<file path="src/rtl/alu_issue_seq.sv">
// ============================================================================
// Module   : alu_issue_seq
// Brief    : Issue/writeback sequencer for the 32-bit combinational ALU.
//            Decodes one instruction, drives the ALU, and returns the result.
// Revision : 1.0 - initial release
// ============================================================================
`default_nettype none

module alu_issue_seq #(
  parameter int CNT_W = 16
) (
  input  logic             clk,
  input  logic             rst_n,
  input  logic             in_valid,
  output logic             in_ready,
  input  logic [31:0]      in_instr,
  input  logic [31:0]      in_rs_val,
  input  logic [31:0]      in_rt_val,
  output logic [31:0]      alu_in1,
  output logic [31:0]      alu_in2,
  output logic [2:0]       alu_ctl,
  output logic [4:0]       alu_shamt,
  input  logic [31:0]      alu_result,
  output logic             out_valid,
  input  logic             out_ready,
  output logic [31:0]      out_result,
  output logic [4:0]       out_dest,
  output logic             out_wen,
  output logic             out_overflow,
  output logic             out_illegal,
  output logic [CNT_W-1:0] op_count
);

  typedef enum logic [1:0] {
    IDLE = 2'd0,
    EXEC = 2'd1,
    DONE = 2'd2
  } state_t;

  state_t             state_q, state_d;
  logic [31:0]        in1_q, in1_d, in2_q, in2_d;
  logic [2:0]         ctl_q, ctl_d;
  logic [4:0]         shamt_q, shamt_d, dest_q, dest_d;
  logic               is_add_q, is_add_d, is_sub_q, is_sub_d;
  logic               illegal_q, illegal_d;
  logic [31:0]        res_q, res_d;
  logic [4:0]         odest_q, odest_d;
  logic               wen_q, wen_d, ovf_q, ovf_d, oill_q, oill_d;
  logic [CNT_W-1:0]   cnt_q, cnt_d;

  logic [5:0]         w_opcode, w_funct;
  logic               w_ovf;

  assign w_opcode = in_instr[31:26];
  assign w_funct  = in_instr[5:0];

  // Signed overflow judged on the operands actually presented to the ALU
  assign w_ovf = (is_add_q && (in1_q[31] == in2_q[31]) && (alu_result[31] != in1_q[31])) ||
                 (is_sub_q && (in1_q[31] != in2_q[31]) && (alu_result[31] != in1_q[31]));

  always_comb begin
    state_d   = state_q;
    in1_d     = in1_q;
    in2_d     = in2_q;
    ctl_d     = ctl_q;
    shamt_d   = shamt_q;
    dest_d    = dest_q;
    is_add_d  = is_add_q;
    is_sub_d  = is_sub_q;
    illegal_d = illegal_q;
    res_d     = res_q;
    odest_d   = odest_q;
    wen_d     = wen_q;
    ovf_d     = ovf_q;
    oill_d    = oill_q;
    cnt_d     = cnt_q;
    case (state_q)
      IDLE: begin
        if (in_valid) begin
          state_d   = EXEC;
          in1_d     = in_rs_val;
          in2_d     = in_rt_val;
          ctl_d     = 3'b000;
          shamt_d   = 5'd0;
          dest_d    = in_instr[15:11];
          is_add_d  = 1'b0;
          is_sub_d  = 1'b0;
          illegal_d = 1'b0;
          if (w_opcode == 6'd0) begin
            case (w_funct)
              6'd0:  begin ctl_d = 3'b100; in1_d = in_rt_val; shamt_d = in_instr[10:6]; end
              6'd2:  begin ctl_d = 3'b101; in1_d = in_rt_val; shamt_d = in_instr[10:6]; end
              6'd3:  begin ctl_d = 3'b110; in1_d = in_rt_val; shamt_d = in_instr[10:6]; end
              6'd32: begin ctl_d = 3'b000; is_add_d = 1'b1; end
              6'd34: begin ctl_d = 3'b001; is_sub_d = 1'b1; end
              6'd36: ctl_d = 3'b010;
              6'd37: ctl_d = 3'b011;
              6'd42: ctl_d = 3'b111;
              default: illegal_d = 1'b1;
            endcase
          end else if (w_opcode == 6'd8) begin
            in2_d    = {{16{in_instr[15]}}, in_instr[15:0]};
            dest_d   = in_instr[20:16];
            is_add_d = 1'b1;
          end else if (w_opcode == 6'd12) begin
            ctl_d  = 3'b010;
            in2_d  = {16'd0, in_instr[15:0]};
            dest_d = in_instr[20:16];
          end else begin
            illegal_d = 1'b1;
          end
          if (illegal_d) begin
            in1_d    = 32'd0;
            in2_d    = 32'd0;
            ctl_d    = 3'b000;
            shamt_d  = 5'd0;
            dest_d   = 5'd0;
            is_add_d = 1'b0;
            is_sub_d = 1'b0;
          end
        end
      end
      EXEC: begin
        state_d = DONE;
        res_d   = illegal_q ? 32'd0 : alu_result;
        odest_d = dest_q;
        ovf_d   = w_ovf;
        oill_d  = illegal_q;
        wen_d   = !illegal_q && !w_ovf && (dest_q != 5'd0);
        if (!illegal_q && !w_ovf && (cnt_q != {CNT_W{1'b1}}))
          cnt_d = cnt_q + 1'b1;
      end
      DONE: begin
        if (out_ready)
          state_d = IDLE;
      end
      default: state_d = IDLE;
    endcase
  end

  always_ff @(posedge clk) begin
    if (!rst_n) begin
      state_q   <= IDLE;
      in1_q     <= 32'd0;
      in2_q     <= 32'd0;
      ctl_q     <= 3'b000;
      shamt_q   <= 5'd0;
      dest_q    <= 5'd0;
      is_add_q  <= 1'b0;
      is_sub_q  <= 1'b0;
      illegal_q <= 1'b0;
      res_q     <= 32'd0;
      odest_q   <= 5'd0;
      wen_q     <= 1'b0;
      ovf_q     <= 1'b0;
      oill_q    <= 1'b0;
      cnt_q     <= '0;
    end else begin
      state_q   <= state_d;
      in1_q     <= in1_d;
      in2_q     <= in2_d;
      ctl_q     <= ctl_d;
      shamt_q   <= shamt_d;
      dest_q    <= dest_d;
      is_add_q  <= is_add_d;
      is_sub_q  <= is_sub_d;
      illegal_q <= illegal_d;
      res_q     <= res_d;
      odest_q   <= odest_d;
      wen_q     <= wen_d;
      ovf_q     <= ovf_d;
      oill_q    <= oill_d;
      cnt_q     <= cnt_d;
    end
  end

  assign in_ready     = (state_q == IDLE);
  assign out_valid    = (state_q == DONE);
  assign alu_in1      = in1_q;
  assign alu_in2      = in2_q;
  assign alu_ctl      = ctl_q;
  assign alu_shamt    = shamt_q;
  assign out_result   = res_q;
  assign out_dest     = odest_q;
  assign out_wen      = wen_q;
  assign out_overflow = ovf_q;
  assign out_illegal  = oill_q;
  assign op_count     = cnt_q;

endmodule

`default_nettype wire

</file>
<file path="config.mk">
export PLATFORM = asap7
export DESIGN_NAME = alu_issue_seq
export DESIGN_NICKNAME = d
export VERILOG_FILES = /design/src/rtl/alu_issue_seq.sv
export SDC_FILE = /design/constraint.sdc
export NUM_CORES = 1
export LEC_CHECK = 0
export BUFFER_PORTS_ARGS = -buffer_cell BUFx4_ASAP7_75t_R
export CORE_MARGIN = 1
export CORE_UTILIZATION = 57
export CORNER = TC
export DETAILED_ROUTE_END_ITERATION = 10
export GPL_TIMING_DRIVEN = 1
export PLACE_DENSITY = 0.88
export SLEW_MARGIN = 20
export SYNTH_ARGS = -nofsm -noshare
export SYNTH_HDL_FRONTEND = slang
export SYNTH_SLANG_ARGS = --single-unit
</file>
<file path="constraint.sdc">
# times in ps, capacitances in fF
create_clock -name clk -period 780 [get_ports clk]
set_clock_uncertainty 10 [all_clocks]
set_input_delay 0 -clock clk [delete_from_list [all_inputs] [get_ports clk]]
set_output_delay 0 -clock clk [all_outputs]
set_load 10 [all_outputs]
</file>
==> flow_summary_export.csv, run 1 <==
group,metric,value,unit
run_status,outcome,"completed",
timing,finalSetupViolations,0,
die,num_rows,49,
logic_synthesis,ys.flop_type,"DFFHQNx1",
detailed_routing,wl_m2,1020,um
cells_and_area,diodes,0,
detailed_routing,wl_m4,711,um
clocking,clk_latency,85,ps
die,pin_count,262,
detailed_routing,wl_per_cell,2.51,um
detailed_routing,drc_errors,0,
detailed_routing,ant_nets,0,
cells_and_area,final_cell_mix,"BUFx2 (306), BUFx4 (257), INVx1 (143)",
clocking,clock_sinks,138,
logic_synthesis,synthArstFlopShare,0,%
worst_setup_path,cp.required,836,ps
power,leakagePower,0.169,uW
timing,timing.final.max_slew_violations,0,
timing,hold_ws,2.00,ps
worst_setup_path,cp.arrival,523,ps
die,die_y,15.4,um
hold_path,hp-class,"input port to register",
detailed_routing,viasPerCell,7.68,
detailed_routing,route.m3.wl,1820,um
global_routing,grt_usage,16.2,%
clocking,postCtsSetupBuffers,0,
worst_setup_path,worstPathMaxFanout,39,
logic_synthesis,syn_area_per_cell,0.118,sq um
clocking,cts.clk_slew.worst_paths,15,ps
place,globalplace.congestion,0.573,
timing,fmax,2140,MHz
clocking,root_buffer,"BUFx4",
global_routing,overflow,0,
worst_setup_path,worstPathCellList,"BUFx4 -> OR4x1 -> NOR2x1 -> AO21x1 -> BUFx3 -> OA211x2 -> AO32x1 -> BUFx2",
cells_and_area,area_delta_synth_final,51.1,%
place,place_hpwl,1740,um
cells_and_area,layout-drive-gt1-share,55.8,%
clocking,cts_buffers,17,
global_routing,first_global_vias,9731,
clocking,cts_tree,"built",
flow_run,maxCapViolCount,0,
worst_setup_path,endpoint_kind,"register",
place,io_buffers,256,
die,die_x,15.4,um
worst_setup_path,crit_slowest_cell,"NOR2x1",
logic_synthesis,ys_warn_count,1,
cells_and_area,fin_nets,1515,
worst_setup_path,cpPeakStageDelay,121,ps
worst_setup_path,timing.critical_path.buf_inv,3,
logic_synthesis,ys_seq_elements,138,
detailed_routing,vias,11500,
worst_setup_path,critPathLaunchType,"input port",
detailed_routing,first_iter_violations,276,
cells_and_area,fillers,549,
timing,hold_violations,0,
clocking,h-tree-depth,4,
power,vdd_ir_drop_max,0.00184,V
logic_synthesis,synth_cell_type_count,29,
timing,tightestPinTransition,248,ps
logic_synthesis,netlist_area,103,sq um
die,start_util,58.0,%
logic_synthesis,ys_seq_area_share,39.1,%
global_routing,grt_pass1_wl,5030,um
logic_synthesis,syn_nets,1003,
clocking,cts_buffer_depth,2,
detailed_routing,topRoutingLayerUsed,"M6",
power,p_per_area,3700,mW/mm^2
cells_and_area,final_common_cell,"BUFx2",
die,core_area,177,sq um
detailed_routing,drt-total-wl,3740,um
timing,tns,0,ps
timing,finalCritPeriodShare,59.8,%
power,total_power,574,uW
timing,rsz0062_at_grt,"false",
timing,maxSlewHeadroom,22.4,%
die,die_area,238,sq um
timing,fin_crit,466,ps
logic_synthesis,syn-instance-count,871,
worst_setup_path,critPathTopFamily,"simple AND/OR/NAND/NOR gates",
worst_setup_path,crit_type,"input port to register",
global_routing,grt_max_degree,84,
detailed_routing,drtPass1Iterations,4,
-- registers in the layout, summed over array words and instances (netlist names), 2 cells and up --
name	flops
out_dest	5
alu_in1	32
alu_shamt	5
state_q	2
out_result	32
alu_ctl	3
op_count	16
dest_q	5
alu_in2	32
-- power by group --
| group | switching (uW) | total [uW] | internal, uW |
|---|---|---|---|
| clock network | 89.9 | 250 | 160 |
| registers | 2.95 | 219 | 216 |
| logic | 53.2 | 105 | 52.1 |
| total | 146 | 574 | 428 |
-- synth_stat cells (2+ instances only) --
cell | instances | area [sq um]
AND5x1 | 4 | 0.467
AO21x1 | 84 | 7.35
NOR2x1 | 85 | 7.44
AOI21x1 | 4 | 0.467
OR2x2 | 3 | 0.262
AND4x1 | 9 | 0.919
OR4x1 | 4 | 0.408
AND4x2 | 2 | 0.233
NAND3x1 | 2 | 0.321
INVx1 | 143 | 6.25
BUFx2 | 59 | 4.30
AND3x1 | 76 | 6.65
OR5x1 | 2 | 0.233
AO32x1 | 39 | 4.55
OA211x2 | 58 | 6.77
OR4x2 | 2 | 0.233
DFFHQNx1 | 138 | 40.2
NAND2x1 | 17 | 1.49
AND2x2 | 9 | 0.787
AOI211x1 | 2 | 0.350
OA21x2 | 103 | 10.5
OR3x1 | 5 | 0.437
BUFx3 | 15 | 1.31
-- metal layers --
layer / GRT usage (%) / vias to the layer above
M7: 0 / -
M6: 0.291 / 0
M5: 4.30 / 6
M4: 7.52 / 289
M3: 33.6 / 1514
M2: 33.5 / 5664
M1: - / 4000
-- final timing paths --
path,from,endpoint,slack (ps),depth (start not counted)
worst max-delay path,in_instr[31],alu_in1[3],314,8
worst min-delay path,alu_result[17],out_result[17],2,6
worst max register to register,state_q[0],out_result[24],400,6
worst min register to register,op_count[7],op_count[7],48,1
-- tightest hold or removal path, stage by stage --
cell and delay (ps):
BUFx2 15, BUFx4 24, BUFx2 18, AND3x1 14
BUFx2 17, OA21x2 22
-- per-stage QoR --
stage	std cells	cell area, sq um	setup WS [ps]	utilization [%]
floorplan	871	103	456	-
global placement	1155	127	302	71.4
detailed placement	1155	127	299	71.4
CTS	1426	150	333	84.8
global route	1494	155	316	87.7
finish	1494	155	314	87.7
-- layout make-up --
class,count,area (sq um),area share [%]
inverter,143,6.25,4.03
timing repair buffer,568,49.1,31.6
sequential,138,40.2,25.9
multi-input combinational,515,50.6,32.6
clock inverter,4,0.350,0.225
tap,98,2.86,1.84
clock buffer,28,5.92,3.81
-- what timing repair did --
action                    CTS  global route
gates resized for setup     0             0
hold buffers              239            66
hold endpoints to repair  113            56
-- kinds of logic after synthesis --
kind of cell	after synthesis	share of synthesized area, %
buf+inv	218	11.7
compound gates	293	29.6
simple gates	222	19.6
flops	138	39.1
No activity file was read; power rests on OpenSTA's default activity.
==> run 2: changes to the inputs <==
Settings changed: ABC_AREA set to 1, CORE_UTILIZATION 57 to 53, PLACE_DENSITY 0.88 to 0.82.
Clock period 780 ps to 455 ps, I/O delays scaled along.
==> run 2 against run 1 <==
Worst hold slack worse by 0.87 ps; clock power grew 48%; largest cell class is now buffers; area after synthesis grew 4.5%.
==> flow_summary_export.csv, run 2 <==
group,metric,value,unit
flow_run,maxCapViolCount,0,
logic_synthesis,netlist_area,107,sq um
timing,fin_crit,367,ps
worst_setup_path,critPathLaunchType,"register",
clocking,clk_latency,83,ps
cells_and_area,diodes,0,
cells_and_area,area_delta_synth_final,59.7,%
global_routing,overflow,0,
logic_synthesis,syn_nets,1031,
power,total_power,955,uW
worst_setup_path,crit_start,"state_q[1]",
detailed_routing,wl_m2,1050,um
run_status,outcome,"completed",
clocking,cts.clk_slew.worst_paths,17,ps
die,pin_count,262,
timing,finalSetupViolations,0,
worst_setup_path,worstPathCellList,"AND3x1 -> INVx1 -> AOI21x1 -> NAND2x2 -> BUFx6f -> OAI21x1 -> BUFx2",
timing,finalCritPeriodShare,80.7,%
timing,tns,0,ps
cells_and_area,fin_nets,1717,
detailed_routing,drc_errors,0,
logic_synthesis,ys.flop_type,"DFFHQNx1",
cells_and_area,layout-drive-gt1-share,55.6,%
worst_setup_path,timing.critical_path.buf_inv,3,
hold_path,hp-class,"input port to register",
detailed_routing,wl_per_cell,1.97,um
global_routing,grt_pass1_wl,4520,um
worst_setup_path,cp.required,514,ps
timing,hold_violations,0,
detailed_routing,wl_m4,400,um
timing,maxSlewHeadroom,41.5,%
worst_setup_path,cpPeakStageDelay,69,ps
place,dp_cells,1219,
cells_and_area,final_core_util,86.1,%
global_routing,grt_usage,13.3,%
logic_synthesis,synth.top_cell.area_share,37.4,%
die,core_area,199,sq um
clocking,root_buffer,"BUFx4",
hold_path,hp-start,"in_instr[29]",
clocking,h-tree-depth,4,
place,place_hpwl,1780,um
logic_synthesis,synth_common_cells,"INVx1 (182), DFFHQNx1 (138), NAND2x1 (123)",
logic_synthesis,synthArstFlopShare,0,%
power,p_per_area,5560,mW/mm^2
clocking,cts_buffer_depth,2,
logic_synthesis,synth_most_common_cell,"INVx1",
timing,timing.final.max_slew_violations,0,
worst_setup_path,r2r_start,"state_q[1]",
detailed_routing,vias,10600,
global_routing,first_global_vias,9266,
worst_setup_path,crit_slowest_cell,"DFFHQNx1",
worst_setup_path,critPathTopFamily,"buffers and inverters",
detailed_routing,topRoutingLayerUsed,"M5",
logic_synthesis,yosys-top-cells-area,"DFFHQNx1 (37%), OAI21x1 (11%), NAND2x1 (10%), INVx1 (7.4%), AND2x2 (5.5%)",
place,globalplace.congestion,0.562,
clocking,cts_buffers,17,
detailed_routing,ant_nets,0,
logic_synthesis,ys_warn_count,1,
logic_synthesis,syn-instance-count,899,
global_routing,grt_max_degree,62,
clocking,clock_sinks,138,
power,leakagePower,0.179,uW
worst_setup_path,worstPathMaxFanout,26,
timing,tightestPinTransition,187,ps
timing,fmax,2720,MHz
logic_synthesis,yosys.area.top_type,"DFFHQNx1",
detailed_routing,drtPass1Iterations,4,
die,die_x,16.2,um
die,die_area,264,sq um
clocking,cts_tree,"built",
worst_setup_path,cp.arrival,426,ps
detailed_routing,drt-total-wl,3350,um
worst_setup_path,crit_type,"register to register",
worst_setup_path,endpoint_kind,"register",
detailed_routing,route.m3.wl,1740,um
timing,rsz0062_at_grt,"false",
place,io_buffers,256,
detailed_routing,viasPerCell,6.21,
detailed_routing,first_iter_violations,188,
power,vdd_ir_drop_max,0.00345,V
die,start_util,53.9,%
cells_and_area,final_common_cell,"BUFx2",
die,num_rows,52,
logic_synthesis,syn_area_per_cell,0.120,sq um
logic_synthesis,ys_seq_area_share,37.4,%
logic_synthesis,synth_cell_type_count,31,
cells_and_area,stdcell_count,1702,
clocking,postCtsSetupBuffers,0,
cells_and_area,final_cell_mix,"BUFx2 (451), BUFx4 (257), INVx1 (182)",
die,die_y,16.2,um
logic_synthesis,ys_seq_elements,138,
## run 2: changes by cell type in the layout (fill, tap and decap cells not counted), moves of 32 or more
cell | previous run | this run
OA21x2 | 103 | 29
AO22x1 | 1 | 33
OA211x2 | 58 | 0
BUFx2 | 306 | 451
AO21x1 | 84 | 20
INVx1 | 143 | 182
AND3x1 | 76 | 12
AO32x1 | 39 | 6
AND2x2 | 9 | 67
NAND2x1 | 17 | 123
OAI21x1 | 1 | 101
## run 2: final timing paths
kind                            cells after the start  slack (ps)           to
worst min register to register                      1          51    illegal_q
worst max-delay path                                7          88  alu_in1[13]
worst min-delay path                                6           1    illegal_q
worst max register to register                      7          88  alu_in1[13]
## run 2: layout make-up
| cell class | instances | area, sq um |
|---|---|---|
| clock buffer | 19 | 4.01 |
| clock inverter | 13 | 1.72 |
| fill | 743 | 27.7 |
| inverter | 189 | 8.38 |
| multi-input combinational | 522 | 54.2 |
| sequential | 138 | 40.2 |
| tap | 104 | 3.03 |
| timing repair buffer | 717 | 60.1 |
## run 2: report_power, final
group / total [uW] / internal (uW) / switching (uW)
Clock: 370 / 201 / 168
Combinational: 211 / 111 / 100
Sequential: 374 / 371 / 3.47
Total: 955 / 683 / 272
## run 2: kinds of logic (layout without fill, tap and decap cells)
| group | after synthesis | count (layout) | share of synthesized area (%) |
|---|---|---|---|
| XOR/XNOR | 9 | 9 | 1.34 |
| buffers and inverters | 239 | 938 | 12.1 |
| AO/OA/AOI/OAI | 238 | 238 | 25.9 |
| flip-flops | 138 | 138 | 37.4 |
| AND/OR/NAND/NOR | 275 | 275 | 23.2 |
## run 2: through the flow
step                      setup WS [ps]  hold WS, ps  instance area, sq um
after floorplan                     175        -1.68                   107
after global placement              114         25.1                   133
after detailed placement            110         25.6                   133
after CTS                           103        -48.2                   157
after global routing               73.8        0.409                   172
final                              87.9         1.13                   172
## run 2: what timing repair did
action,in CTS,in global routing
endpoints found under the hold margin,116,92
setup endpoints to repair,0,0
hold buffers,254,197
gates resized for setup,0,0
## run 2: metal layers
layer / vias to the layer above / global-route usage [%]
M1: 4166 / -
M2: 5461 / 27.1
M3: 755 / 27.7
M4: 182 / 5.89
M5: 0 / 3.91
M6: 0 / 0
M7: - / 0
## run 2: worst min-delay path, stage by stage
cell      delay, ps
BUFx2            14
BUFx4            22
AND3x1           27
AOI21x1          11
AOI21x1          18
AOI211x1         14
